**src/rtl/sync_pkg.sv**
```systemverilog
// rtl/sync_pkg.sv - shared limits and counter-width helper for the synchroniser bank
package sync_pkg;

  localparam int STAGES_MIN = 2;
  localparam int STAGES_MAX = 4;
  localparam int FILT_MAX   = 255;

  // Counter must hold 0..FILT_CYC-1; keep at least one bit so bypass builds stay legal.
  function automatic int cnt_width(input int filt_cyc);
    int w;
    w = $clog2(filt_cyc + 1);
    return (w < 1) ? 1 : w;
  endfunction

endpackage

```
**src/rtl/sync_chan.sv**
```systemverilog
// rtl/sync_chan.sv - one channel: synchroniser chain, debounce filter, edge pulses
module sync_chan
  import sync_pkg::*;
#(
  parameter int   STAGES   = 2,
  parameter int   FILT_CYC = 3,
  parameter logic RST_BIT  = 1'b0
) (
  input  logic clk,
  input  logic rstn,
  input  logic async_i,
  output logic sync_o,
  output logic rise_o,
  output logic fall_o
);

  localparam int CW = cnt_width(FILT_CYC);
  // With FILT_CYC of 0 or 1 the counter never leaves 0, so a mismatch is taken at once.
  localparam logic [CW-1:0] CNT_LAST = CW'((FILT_CYC == 0) ? 0 : FILT_CYC - 1);

  logic [STAGES-1:0] r_chain;
  logic              r_sync;
  logic              r_rise;
  logic              r_fall;
  logic [CW-1:0]     r_cnt;

  logic              w_raw;
  logic              w_take;
  logic [CW-1:0]     w_cnt_nxt;

  assign w_raw = r_chain[STAGES-1];

  always_ff @(posedge clk or negedge rstn) begin
    if (!rstn) begin
      r_chain <= {STAGES{RST_BIT}};
    end else begin
      r_chain <= {r_chain[STAGES-2:0], async_i};
    end
  end

  always_comb begin
    w_take    = 1'b0;
    w_cnt_nxt = '0;
    if (w_raw != r_sync) begin
      if (r_cnt == CNT_LAST) begin
        w_take = 1'b1;
      end else begin
        w_cnt_nxt = r_cnt + CW'(1);
      end
    end
  end

  always_ff @(posedge clk or negedge rstn) begin
    if (!rstn) begin
      r_sync <= RST_BIT;
      r_cnt  <= '0;
      r_rise <= 1'b0;
      r_fall <= 1'b0;
    end else begin
      r_cnt  <= w_cnt_nxt;
      r_rise <= w_take & w_raw;
      r_fall <= w_take & ~w_raw;
      if (w_take) begin
        r_sync <= w_raw;
      end
    end
  end

  assign sync_o = r_sync;
  assign rise_o = r_rise;
  assign fall_o = r_fall;

endmodule

```
**src/rtl/sync_debounce_bank.sv**
```systemverilog
// rtl/sync_debounce_bank.sv - bank of independent synchronised, debounced level inputs
module sync_debounce_bank
  import sync_pkg::*;
#(
  parameter int            CH       = 4,
  parameter int            STAGES   = 2,
  parameter int            FILT_CYC = 3,
  parameter logic [CH-1:0] RST_VAL  = {CH{1'b0}}
) (
  input  logic          clk,
  input  logic          rstn,
  input  logic [CH-1:0] async_sig_i,
  output logic [CH-1:0] sync_sig_o,
  output logic [CH-1:0] rise_o,
  output logic [CH-1:0] fall_o
);

  if (CH < 1 || CH > 32) begin : g_bad_ch
    $error("sync_debounce_bank: CH=%0d outside 1..32", CH);
  end
  if (STAGES < STAGES_MIN || STAGES > STAGES_MAX) begin : g_bad_stages
    $error("sync_debounce_bank: STAGES=%0d outside %0d..%0d", STAGES, STAGES_MIN, STAGES_MAX);
  end
  if (FILT_CYC < 0 || FILT_CYC > FILT_MAX) begin : g_bad_filt
    $error("sync_debounce_bank: FILT_CYC=%0d outside 0..%0d", FILT_CYC, FILT_MAX);
  end

  for (genvar gi = 0; gi < CH; gi++) begin : g_ch
    sync_chan #(
      .STAGES  (STAGES),
      .FILT_CYC(FILT_CYC),
      .RST_BIT (RST_VAL[gi])
    ) u_chan (
      .clk    (clk),
      .rstn   (rstn),
      .async_i(async_sig_i[gi]),
      .sync_o (sync_sig_o[gi]),
      .rise_o (rise_o[gi]),
      .fall_o (fall_o[gi])
    );
  end

endmodule

```
**config.mk**
```make
export PLATFORM = ihp-sg13g2
export DESIGN_NAME = sync_debounce_bank
export DESIGN_NICKNAME = d
export VERILOG_FILES = /design/src/rtl/sync_pkg.sv /design/src/rtl/sync_chan.sv /design/src/rtl/sync_debounce_bank.sv
export SDC_FILE = /design/constraint.sdc
export NUM_CORES = 1
export LEC_CHECK = 0
export BUFFER_PORTS_ARGS = -buffer_cell sg13g2_buf_2
export CORE_UTILIZATION = 36
export DETAILED_ROUTE_END_ITERATION = 7
export GPL_ROUTABILITY_DRIVEN = 0
export PLACE_DENSITY = 0.63
export SLEW_MARGIN = 15
export SYNTH_ARGS = -nofsm -noshare
export SYNTH_HDL_FRONTEND = slang
export SYNTH_SLANG_ARGS = --single-unit
```
**constraint.sdc**
```tcl
create_clock -name clk -period 0.8 [get_ports clk]
set_input_delay 0.16 -clock clk [delete_from_list [all_inputs] [get_ports clk]]
set_output_delay 0.16 -clock clk [all_outputs]
set_load 0.05 [all_outputs]
```
# Word level (Yosys, flattened, before mapping)
# Cells that the tools add are included.
[word_totals]
in_bits = 6
register_bits = 28
output_inout_bits = 12
word_cells = 60
[op_classes]
addsub = 4
mux = 16
eq_ne = 8
bitwise = 12
[ops]
columns = ["cell", "count"]
rows = [
  ["2-to-1 mux 2 bit", 8],
  ["adder 2 x 1 -> 2 bit (second input constant)", 4],
  ["bitwise AND 1 bit", 8],
  ["equality test 2 bit (second input constant)", 4],
  ["2-to-1 mux 1 bit", 8],
  ["inequality test 1 bit", 4],
  ["inverter 1 bit", 4],
]

# Logic depth before layout (Yosys ltp)
# Gate-level depths: netlist (run 1).
[logic_depth]
ltp_word = 4
mapped_depth = 2
ltp_nobuf = 2

# Modules after synthesis
# A second synthesis (run 1) with hierarchy kept.
[unflattened]
cells_unflattened = 68
hier_area_um2 = 1770.9
[modules_own_cells]
columns = ["module", "n_inst", "seq_area_each_um2", "area_per_inst_um2", "cells_each"]
rows = [
  ["sync_chan", 4, 342.9, 442.7, 17],
]

# Worst setup path before layout (run 1)
# Ideal clock, no wire load.
[synth_timing]
path_type = "register to output"
from = "register g_ch[0].u_chan.r_sync"
to = "output sync_sig_o[0]"
required_time_ns = 0.640
arrival_time_ns = 0.406
slack_ns = 0.234
path_buffers = 1
path_stages_with_launch = 2
cell_sequence = "dfrbpq_1 > buf_1"
[synth_rtl]
columns = ["element", "line", "source"]
rows = [
  ["start: declaration", "sync_chan.sv:22", "logic r_sync;"],
  ["start signal: assignment", "sync_chan.sv:64", "r_sync <= w_raw;"],
  ["end: declaration", "sync_debounce_bank.sv:13", "output logic [CH-1:0] sync_sig_o,"],
]
# No word-level cell between the ends.

# Worst setup path in the final report (run 1)
[layout_timing]
from = "register g_ch[1].u_chan.r_sync"
to = "output sync_sig_o[1]"
[layout_rtl]
columns = ["element", "line"]
rows = [
  ["start: declaration", "sync_chan.sv:22"],
  ["start signal: assignment", "sync_chan.sv:64"],
]
# No word-level cell between the ends.

==> results of run 1 <==
-- power by group --
part           total (uW)  internal, uW  switching, uW
Combinational         727           317            409
Sequential           2490          2320            163
Clock                 485           231            254
-- what timing repair did --
action | CTS | global route
setup endpoints to repair | 0 | 1
endpoints found under the hold margin | 0 | 0
gates resized for setup | 0 | 1
-- how the worst max path moves through the flow --
stage	start	to	cells past startpoint
floorplan	g_ch[0].u_chan.sync_o	sync_sig_o[0]	1
global placement	rstn	g_ch[0].u_chan.sync_o	2
detailed placement	rstn	g_ch[0].u_chan.rise_o	2
CTS	g_ch[1].u_chan.sync_o	sync_sig_o[1]	1
global route	g_ch[2].u_chan.sync_o	sync_sig_o[2]	1
finish	g_ch[1].u_chan.sync_o	sync_sig_o[1]	1
-- synth_stat cells --
library cell / number / area [um^2]
xnor2_1: 4 / 58.1
nand2b_2: 4 / 58.1
buf_1: 12 / 87.1
dfrbpq_1: 28 / 1370
inv_1: 12 / 65.3
nor3_1: 16 / 145
mux2_1: 4 / 72.6
-- final cells by class --
cell class	count	area [um^2]	area share [%]
sequential	28	1370	67.2
multi-input combinational	28	334	16.4
inverter	12	65.3	3.20
timing repair buffer	22	198	9.69
clock buffer	5	72.6	3.56
-- sequential cells by signal, summed over array words and instances, names as in the netlist --
signal and count:
g_ch.u_chan.sync_o 4, g_ch.u_chan.rise_o 4, g_ch.u_chan.r_chain 8, g_ch.u_chan.fall_o 4, g_ch.u_chan.r_cnt 8
-- layer usage --
layer	global-route usage [%]	part of all wire (%)
Metal2	6.17	52
Metal3	4.89	48
Metal4	0	0.15
Metal5	0	0
-- stage by stage --
step	hold WS (ps)	util, %	total power, uW
4_1_cts	46.7	41.8	3720
6_report	53.4	41.9	3700
2_1_floorplan	184	-	3080
3_3_place_gp	185	40.3	3210
5_1_grt	32.5	41.9	3860
3_5_place_dp	186	40.3	3240
-- cells by family (layout without fill, tap and decap cells) --
group | after synthesis | count (layout) | share of synthesized area, %
flip-flops | 28 | 28 | 73.8
buffers and inverters | 24 | 39 | 8.20
AND/OR/NAND/NOR | 20 | 20 | 10.9
XOR/XNOR | 4 | 4 | 3.13
multiplexers | 4 | 4 | 3.91
==> impl_metrics.yaml, run 1 <==
detailed_routing:
  wl_per_cell_um: 20.7
  wl_metal2_um: 1020
  ant_nets: 0
  drt_iter0_drc: 29
  firstDrtPassIters: 4
  route.metal3.wl_um: 940
  wl_metal4_um: 3
  vias: 503
  viasPerCell: 5.29
  wl_um: 1960
  drc: 0
sta:
  worst_slew_pin_slew_ps: 155
  drv_slew: 0
  final.setup_skew_ps: 2.02
  drv_fanout: 0
  period_minus_slack_ps: 756
  setup_viol: 0
  finalHoldViolCount: 0
  fin_crit_sh_pct: 94.4
  fin_tns_setup_ps: 0
  max_freq_mhz: 1320
  slew_headroom_pct: 93.8
  worst_slack_ps: 44.5
  rsz0062_at_grt: "no"
placement:
  placedCellCount: 90
  port_buffers: 17
  hpwlAfterDp_um: 1530
  place_ws_ps: 181
  place_area_um2: 1960
floorplan:
  taps: 0
  core-area_um2: 4870
  placementRows: 18
  die_h_um: 107
  die_area_um2: 11400
  die_x_um: 107
  initial_core_util_pct: 38.2
  ios: 18
final_layout:
  syn2layout_area_growth_pct: 9.86
  layout.nets: 103
  final_common_cell: "dfrbpq_1"
  final_area_um2: 2040
  fillerInstances: 290
  layout.cells.non_filler: 95
  num_antenna_cells: 0
  drive_gt1_share_pct: 28.4
  layout_common_cells: "dfrbpq_1 (28), buf_2 (17), nor3_1 (16)"
yosys:
  synth_area_um2: 1860
  syn_nets: 86
  synth_seq_cells: 28
  syn_inst: 80
  ys_warn_count: 1
  ys_seq_area_share_pct: 73.8
  synthDistinctLibCells: 7
  avgSynthCellArea_um2: 23.2
pwr:
  p_per_area_nw_per_um2: 1810
  max-vdd-ir-drop_uv: 14200
  p_leak_uw: 0.188
worst_setup_path:
  cp_top_family: "flip-flops"
  cp_data_arrival_time_ps: 600
  required_ps: 640
  rrSetupSlack_ps: 230
  max_stage_delay_ps: 230
  timing.rr.end: "g_ch[2].u_chan.sync_o"
  crit_fanout: 5
  crit_chain: "buf_2"
  crit_buf_inv: 1
  crit_type: "reg2out"
  crit_path_end_kind: "primary output"
  r2r_cells: 2
  reg2reg_from: "g_ch[2].u_chan.r_cnt[0]"
  start_kind: "register"
  slowest_stage: "dfrbpq_1"
clock_tree:
  cts_tree: "done"
  path_clk_slew_ps: 40
  ctsHoldBuffers: 0
  cts_buffer_depth: 2
  clk-insertion-delay-late_ps: 190
  cts_htree_levels: 2
  clock_sinks: 28
  root_buffer: "buf_4"
  cts_buffers: 5
  postCtsSetupBuffers: 0
grt:
  track_usage_pct: 2.73
  antenna_found_initial: 0
  grt_pass1_wl_um: 3230
  first_global_vias: 573
  overflow: 0
  grt_max_degree: 9
run_status:
  status: "complete, no violations"
flow_run:
  max_cap_violations: 0
min_path:
  whs_path_depth: 1
  hp-class: "in2reg"
  min_to: "g_ch[1].u_chan.r_chain[0]"
  min_from: "async_sig_i[1]"
(Power assumes the default switching activity.)
==> run 2, diff against run 1 <==
PLACE_DENSITY = 0.61   (was 0.63)
clock period = 0.9 ns   (was 0.8 ns; I/O delays follow)
==> run 2 against run 1 <==
First-iteration DRC count down 34%. Clock skew is essentially flat. Wire length is 7.0% higher. Clock power down 11%. Critical path type unchanged.
==> impl_metrics.yaml, run 2 (same netlist as run 1, synthesis figures left out) <==
final_layout:
  reg_top3: "g_ch.u_chan.r_chain: 8 flops, g_ch.u_chan.r_cnt: 8 flops"
  fin_util_pct: 41.6
  layout_common_cells: "dfrbpq_1 (28), buf_2 (19), nor3_1 (16)"
  num_antenna_cells: 0
  fillerInstances: 300
  drive_gt1_share_pct: 30.1
  syn2layout_area_growth_pct: 8.89
  layout.nets: 101
  final_common_cell: "dfrbpq_1"
run_status:
  status: "complete, no violations"
worst_setup_path:
  required_ps: 720
  crit_type: "reg2out"
  crit_fanout: 5
  start_kind: "register"
  crit_buf_inv: 1
  crit_chain: "buf_2"
  crit_path_end_kind: "primary output"
  cp_top_family: "flip-flops"
  max_stage_delay_ps: 240
  cp_data_arrival_time_ps: 600
  slowest_stage: "dfrbpq_1"
floorplan:
  initial_core_util_pct: 38.2
  die_area_um2: 11400
  die_h_um: 107
  die_x_um: 107
  core-area_um2: 4870
  placementRows: 18
  taps: 0
  ios: 18
detailed_routing:
  firstDrtPassIters: 4
  viasPerCell: 6.00
  vias: 558
  wl_um: 2100
  drt_iter0_drc: 19
  wl_per_cell_um: 22.6
  drc: 0
  ant_nets: 0
clock_tree:
  postCtsSetupBuffers: 0
  clock_sinks: 28
  cts_tree: "done"
  ctsHoldBuffers: 0
  clk-insertion-delay-late_ps: 190
  cts_buffers: 5
  cts_htree_levels: 2
  cts_buffer_depth: 2
  path_clk_slew_ps: 50
  cts_resized: 0
  root_buffer: "buf_4"
pwr:
  max-vdd-ir-drop_uv: 9500
  pwr-share-comb_pct: 19.4
  p_int_uw: 2540
  switchingPower_uw: 740
  swShare_pct: 22.5
  seqPwrFrac_pct: 67.5
  p_leak_uw: 0.186
  p_clk_share_pct: 13.2
  p_per_area_nw_per_um2: 1620
min_path:
  hp-class: "in2reg"
sta:
  fin_tns_setup_ps: 0
  final.setup_skew_ps: 2.39
  fin_crit_sh_pct: 86.8
  finalHoldViolCount: 0
  drv_fanout: 0
  worst_slew_pin_slew_ps: 207
  setup_viol: 0
  rsz0062_at_grt: "no"
  max_freq_mhz: 1280
  slew_headroom_pct: 91.8
  drv_slew: 0
  period_minus_slack_ps: 781
grt:
  track_usage_pct: 2.96
  grt_pass1_wl_um: 3480
  antenna_found_initial: 0
  grt_max_degree: 9
  first_global_vias: 593
  overflow: 0
placement:
  hpwlAfterDp_um: 1560
  port_buffers: 17
flow_run:
  max_cap_violations: 0
run 2: changes by cell type in the layout (fill, tap and decap cells not counted):
| cell | previous run | this run |
|---|---|---|
| buf_1 | 4 | 1 |
| buf_2 | 17 | 19 |
| buf_4 | 6 | 5 |
run 2: routing by layer:
| metal | wire, um | GRT usage (%) | vias up |
|---|---|---|---|
| Metal3 | 1130 | 5.73 | 0 |
| Metal1 | - | - | 292 |
| Metal4 | 0 | 0 | 0 |
| Metal2 | 968 | 6.12 | 266 |
| Metal5 | 0 | 0 | - |
run 2: power by group through the flow:
stage	Clock, uW	Sequential (uW)	Combinational, uW
3_5_place_dp	0	2240	642
3_3_place_gp	0	2230	638
2_1_floorplan	0	2200	540
6_report	432	2220	636
4_1_cts	458	2220	645
5_1_grt	506	2250	698
run 2: layout make-up:
class	count	area, um^2	share of cell area (%)
Sequential cell	28	1370	67.8
Multi-Input combinational cell	28	334	16.5
Timing Repair Buffer	20	180	8.88
Clock buffer	5	72.6	3.59
Inverter	12	65.3	3.23
run 2: path summary, 6_finish.rpt:
path | from | end | slack, ps | cells after the start
min in group asynchronous | rstn | g_ch[2].u_chan.r_cnt[1] | 210 | 1
setup reg to reg | g_ch[3].u_chan.r_cnt[0] | g_ch[3].u_chan.sync_o | 320 | 2
setup / recovery | g_ch[2].u_chan.sync_o | sync_sig_o[2] | 120 | 1
max in group asynchronous | rstn | g_ch[3].u_chan.r_chain[0] | 420 | 2
hold / removal | async_sig_i[2] | g_ch[2].u_chan.r_chain[0] | 70 | 1
hold reg to reg | g_ch[1].u_chan.r_chain[0] | g_ch[1].u_chan.r_chain[1] | 200 | 0
run 2: metrics by stage:
step	hold slack, ps	worst slack (ps)	power (uW)	cells	area, um^2
floorplan	184	314	2740	80	1860
global placement	184	222	2870	88	1950
detailed placement	184	194	2880	88	1950
CTS	62.5	96.2	3320	93	2020
global route	52.2	58.5	3450	93	2020
finish	72.4	119	3280	93	2020
run 2: worst reg2reg max path: stages, from the launching register on:
cell and delay (ps):
dfrbpq_1 200, nand2b_2 110, mux2_1 160
==> run 3, diff against run 2 <==
clock period = 0.89 ns   (was 0.9 ns; I/O delays follow)
==> run 3 against run 2 <==
Hold slack got worse by 4.5 ps. Critical endpoint unchanged. Highest routed layer is now Metal4. Via count fell by 7.7%. Sequential power barely moved. Wire length rose by 1.7%. Largest power group unchanged. Clock-buffer cell count did not move. First-iteration DRC count fell by 37%. Die area did not move.
==> impl_metrics.yaml, run 3 (same netlist as run 1, synthesis figures left out) <==
sta:
  final.setup_skew_ps: 2.36
  fin_hold_ws_ps: 67.9
  finalHoldViolCount: 0
  worst_slack_ps: 109
  setup_viol: 0
  drv_fanout: 0
  slew_headroom_pct: 91.2
  period_minus_slack_ps: 781
  fin_tns_setup_ps: 0
  drv_slew: 0
  worst_slew_pin_slew_ps: 221
  max_freq_mhz: 1280
  fin_crit_sh_pct: 87.7
  rsz0062_at_grt: "no"
pwr:
  p_leak_uw: 0.187
  p_per_area_nw_per_um2: 1650
  max-vdd-ir-drop_uv: 5670
  p_clk_share_pct: 13.4
  p_int_uw: 2570
  seqPwrFrac_pct: 67.3
  pwr-share-comb_pct: 19.4
  swShare_pct: 22.7
  switchingPower_uw: 756
clock_tree:
  cts_tree: "done"
  ctsHoldBuffers: 0
  clock_sinks: 28
  clk-insertion-delay-late_ps: 190
  root_buffer: "buf_4"
  cts_buffers: 5
  cts_htree_levels: 2
  cts_resized: 0
  path_clk_slew_ps: 50
  cts_buffer_depth: 2
  postCtsSetupBuffers: 0
floorplan:
  ios: 18
  placementRows: 18
  die_x_um: 107
  die_h_um: 107
  taps: 0
  die_area_um2: 11400
  core-area_um2: 4870
  initial_core_util_pct: 38.2
worst_setup_path:
  crit_path_start: "g_ch[2].u_chan.sync_o"
  r2r_cells: 2
  timing.rr.end: "g_ch[3].u_chan.sync_o"
  cp_data_arrival_time_ps: 600
  crit_chain: "buf_2"
  cp-endpoint: "sync_sig_o[2]"
  crit_buf_inv: 1
  cp.depth: 1
  slowest_stage: "dfrbpq_1"
  reg2reg_from: "g_ch[3].u_chan.r_cnt[0]"
  max_stage_delay_ps: 240
  rrSetupSlack_ps: 300
  start_kind: "register"
  cp_top_family: "flip-flops"
  crit_fanout: 5
  crit_path_end_kind: "primary output"
  crit_type: "reg2out"
  required_ps: 710
final_layout:
  syn2layout_area_growth_pct: 8.89
  num_antenna_cells: 0
  fillerInstances: 296
  reg_top3: "g_ch.u_chan.r_chain: 8 flops, g_ch.u_chan.r_cnt: 8 flops"
  final_common_cell: "dfrbpq_1"
  drive_gt1_share_pct: 30.1
  layout_common_cells: "dfrbpq_1 (28), buf_2 (19), nor3_1 (16)"
  layout.nets: 101
  fin_util_pct: 41.6
detailed_routing:
  wl_um: 2140
  ant_nets: 0
  drt_iter0_drc: 12
  drc: 0
  vias: 515
  viasPerCell: 5.54
  wl_per_cell_um: 23.0
  firstDrtPassIters: 4
placement:
  port_buffers: 17
  place_ws_ps: 179
  hpwlAfterDp_um: 1600
min_path:
  hp-class: "in2reg"
  whs_path_depth: 1
grt:
  first_global_vias: 605
  grtUsagemetal4_pct: 0
  metal3_usage_pct: 5.34
  grt_pass1_wl_um: 3590
  antenna_found_initial: 0
  metal2_usage_pct: 7.24
  overflow: 0
  grt_max_degree: 9
  grt-busiest-layer: "Metal2"
  track_usage_pct: 3.09
run_status:
  status: "complete, no violations"
flow_run:
  max_cap_violations: 0
run 3: cell counts in the layout (fill, tap and decap cells not counted):
No cell type changed its count.
run 3: metrics by stage:
| stage | cells | cell area [um^2] | power, uW |
|---|---|---|---|
| 6_report | 93 | 2020 | 3330 |
| 5_1_grt | 93 | 2020 | 3490 |
| 4_1_cts | 93 | 2020 | 3370 |
| 3_5_place_dp | 88 | 1950 | 2920 |
| 3_3_place_gp | 88 | 1950 | 2900 |
| 2_1_floorplan | 80 | 1860 | 2770 |
run 3: area by class of cell:
class | count | area (um^2) | share of cell area (%)
inverter | 12 | 65.3 | 3.23
clock buffer | 5 | 72.6 | 3.59
timing repair buffer | 20 | 180 | 8.88
multi-input combinational | 28 | 334 | 16.5
sequential | 28 | 1370 | 67.8
run 3: how the worst min path moves through the flow:
| stage | slack, ps | to | from |
|---|---|---|---|
| after detailed placement | 180 | g_ch[2].u_chan.r_chain[1] | g_ch[2].u_chan.r_chain[0] |
| after global routing | 50 | g_ch[3].u_chan.r_chain[0] | async_sig_i[3] |
| after global placement | 180 | g_ch[3].u_chan.r_chain[1] | g_ch[3].u_chan.r_chain[0] |
| after floorplan | 180 | g_ch[0].u_chan.r_chain[1] | g_ch[0].u_chan.r_chain[0] |
| final | 70 | g_ch[1].u_chan.r_chain[0] | async_sig_i[1] |
| after CTS | 60 | g_ch[2].u_chan.r_chain[0] | async_sig_i[2] |
run 3: power by group through the flow:
stage / Combinational (uW) / Clock, uW / Sequential [uW]
after floorplan: 546 / 0 / 2220
after global placement: 647 / 0 / 2250
after detailed placement: 653 / 0 / 2270
after CTS: 656 / 467 / 2240
after global routing: 701 / 516 / 2270
final: 645 / 445 / 2240
run 3: layer usage:
layer   up-vias  part of all wire [%]  routed length (um)
Metal5        -                     0                   0
Metal4        0                 0.047                   1
Metal3        2                    50                1080
Metal2      222                    50                1060
Metal1      291                     -                   -
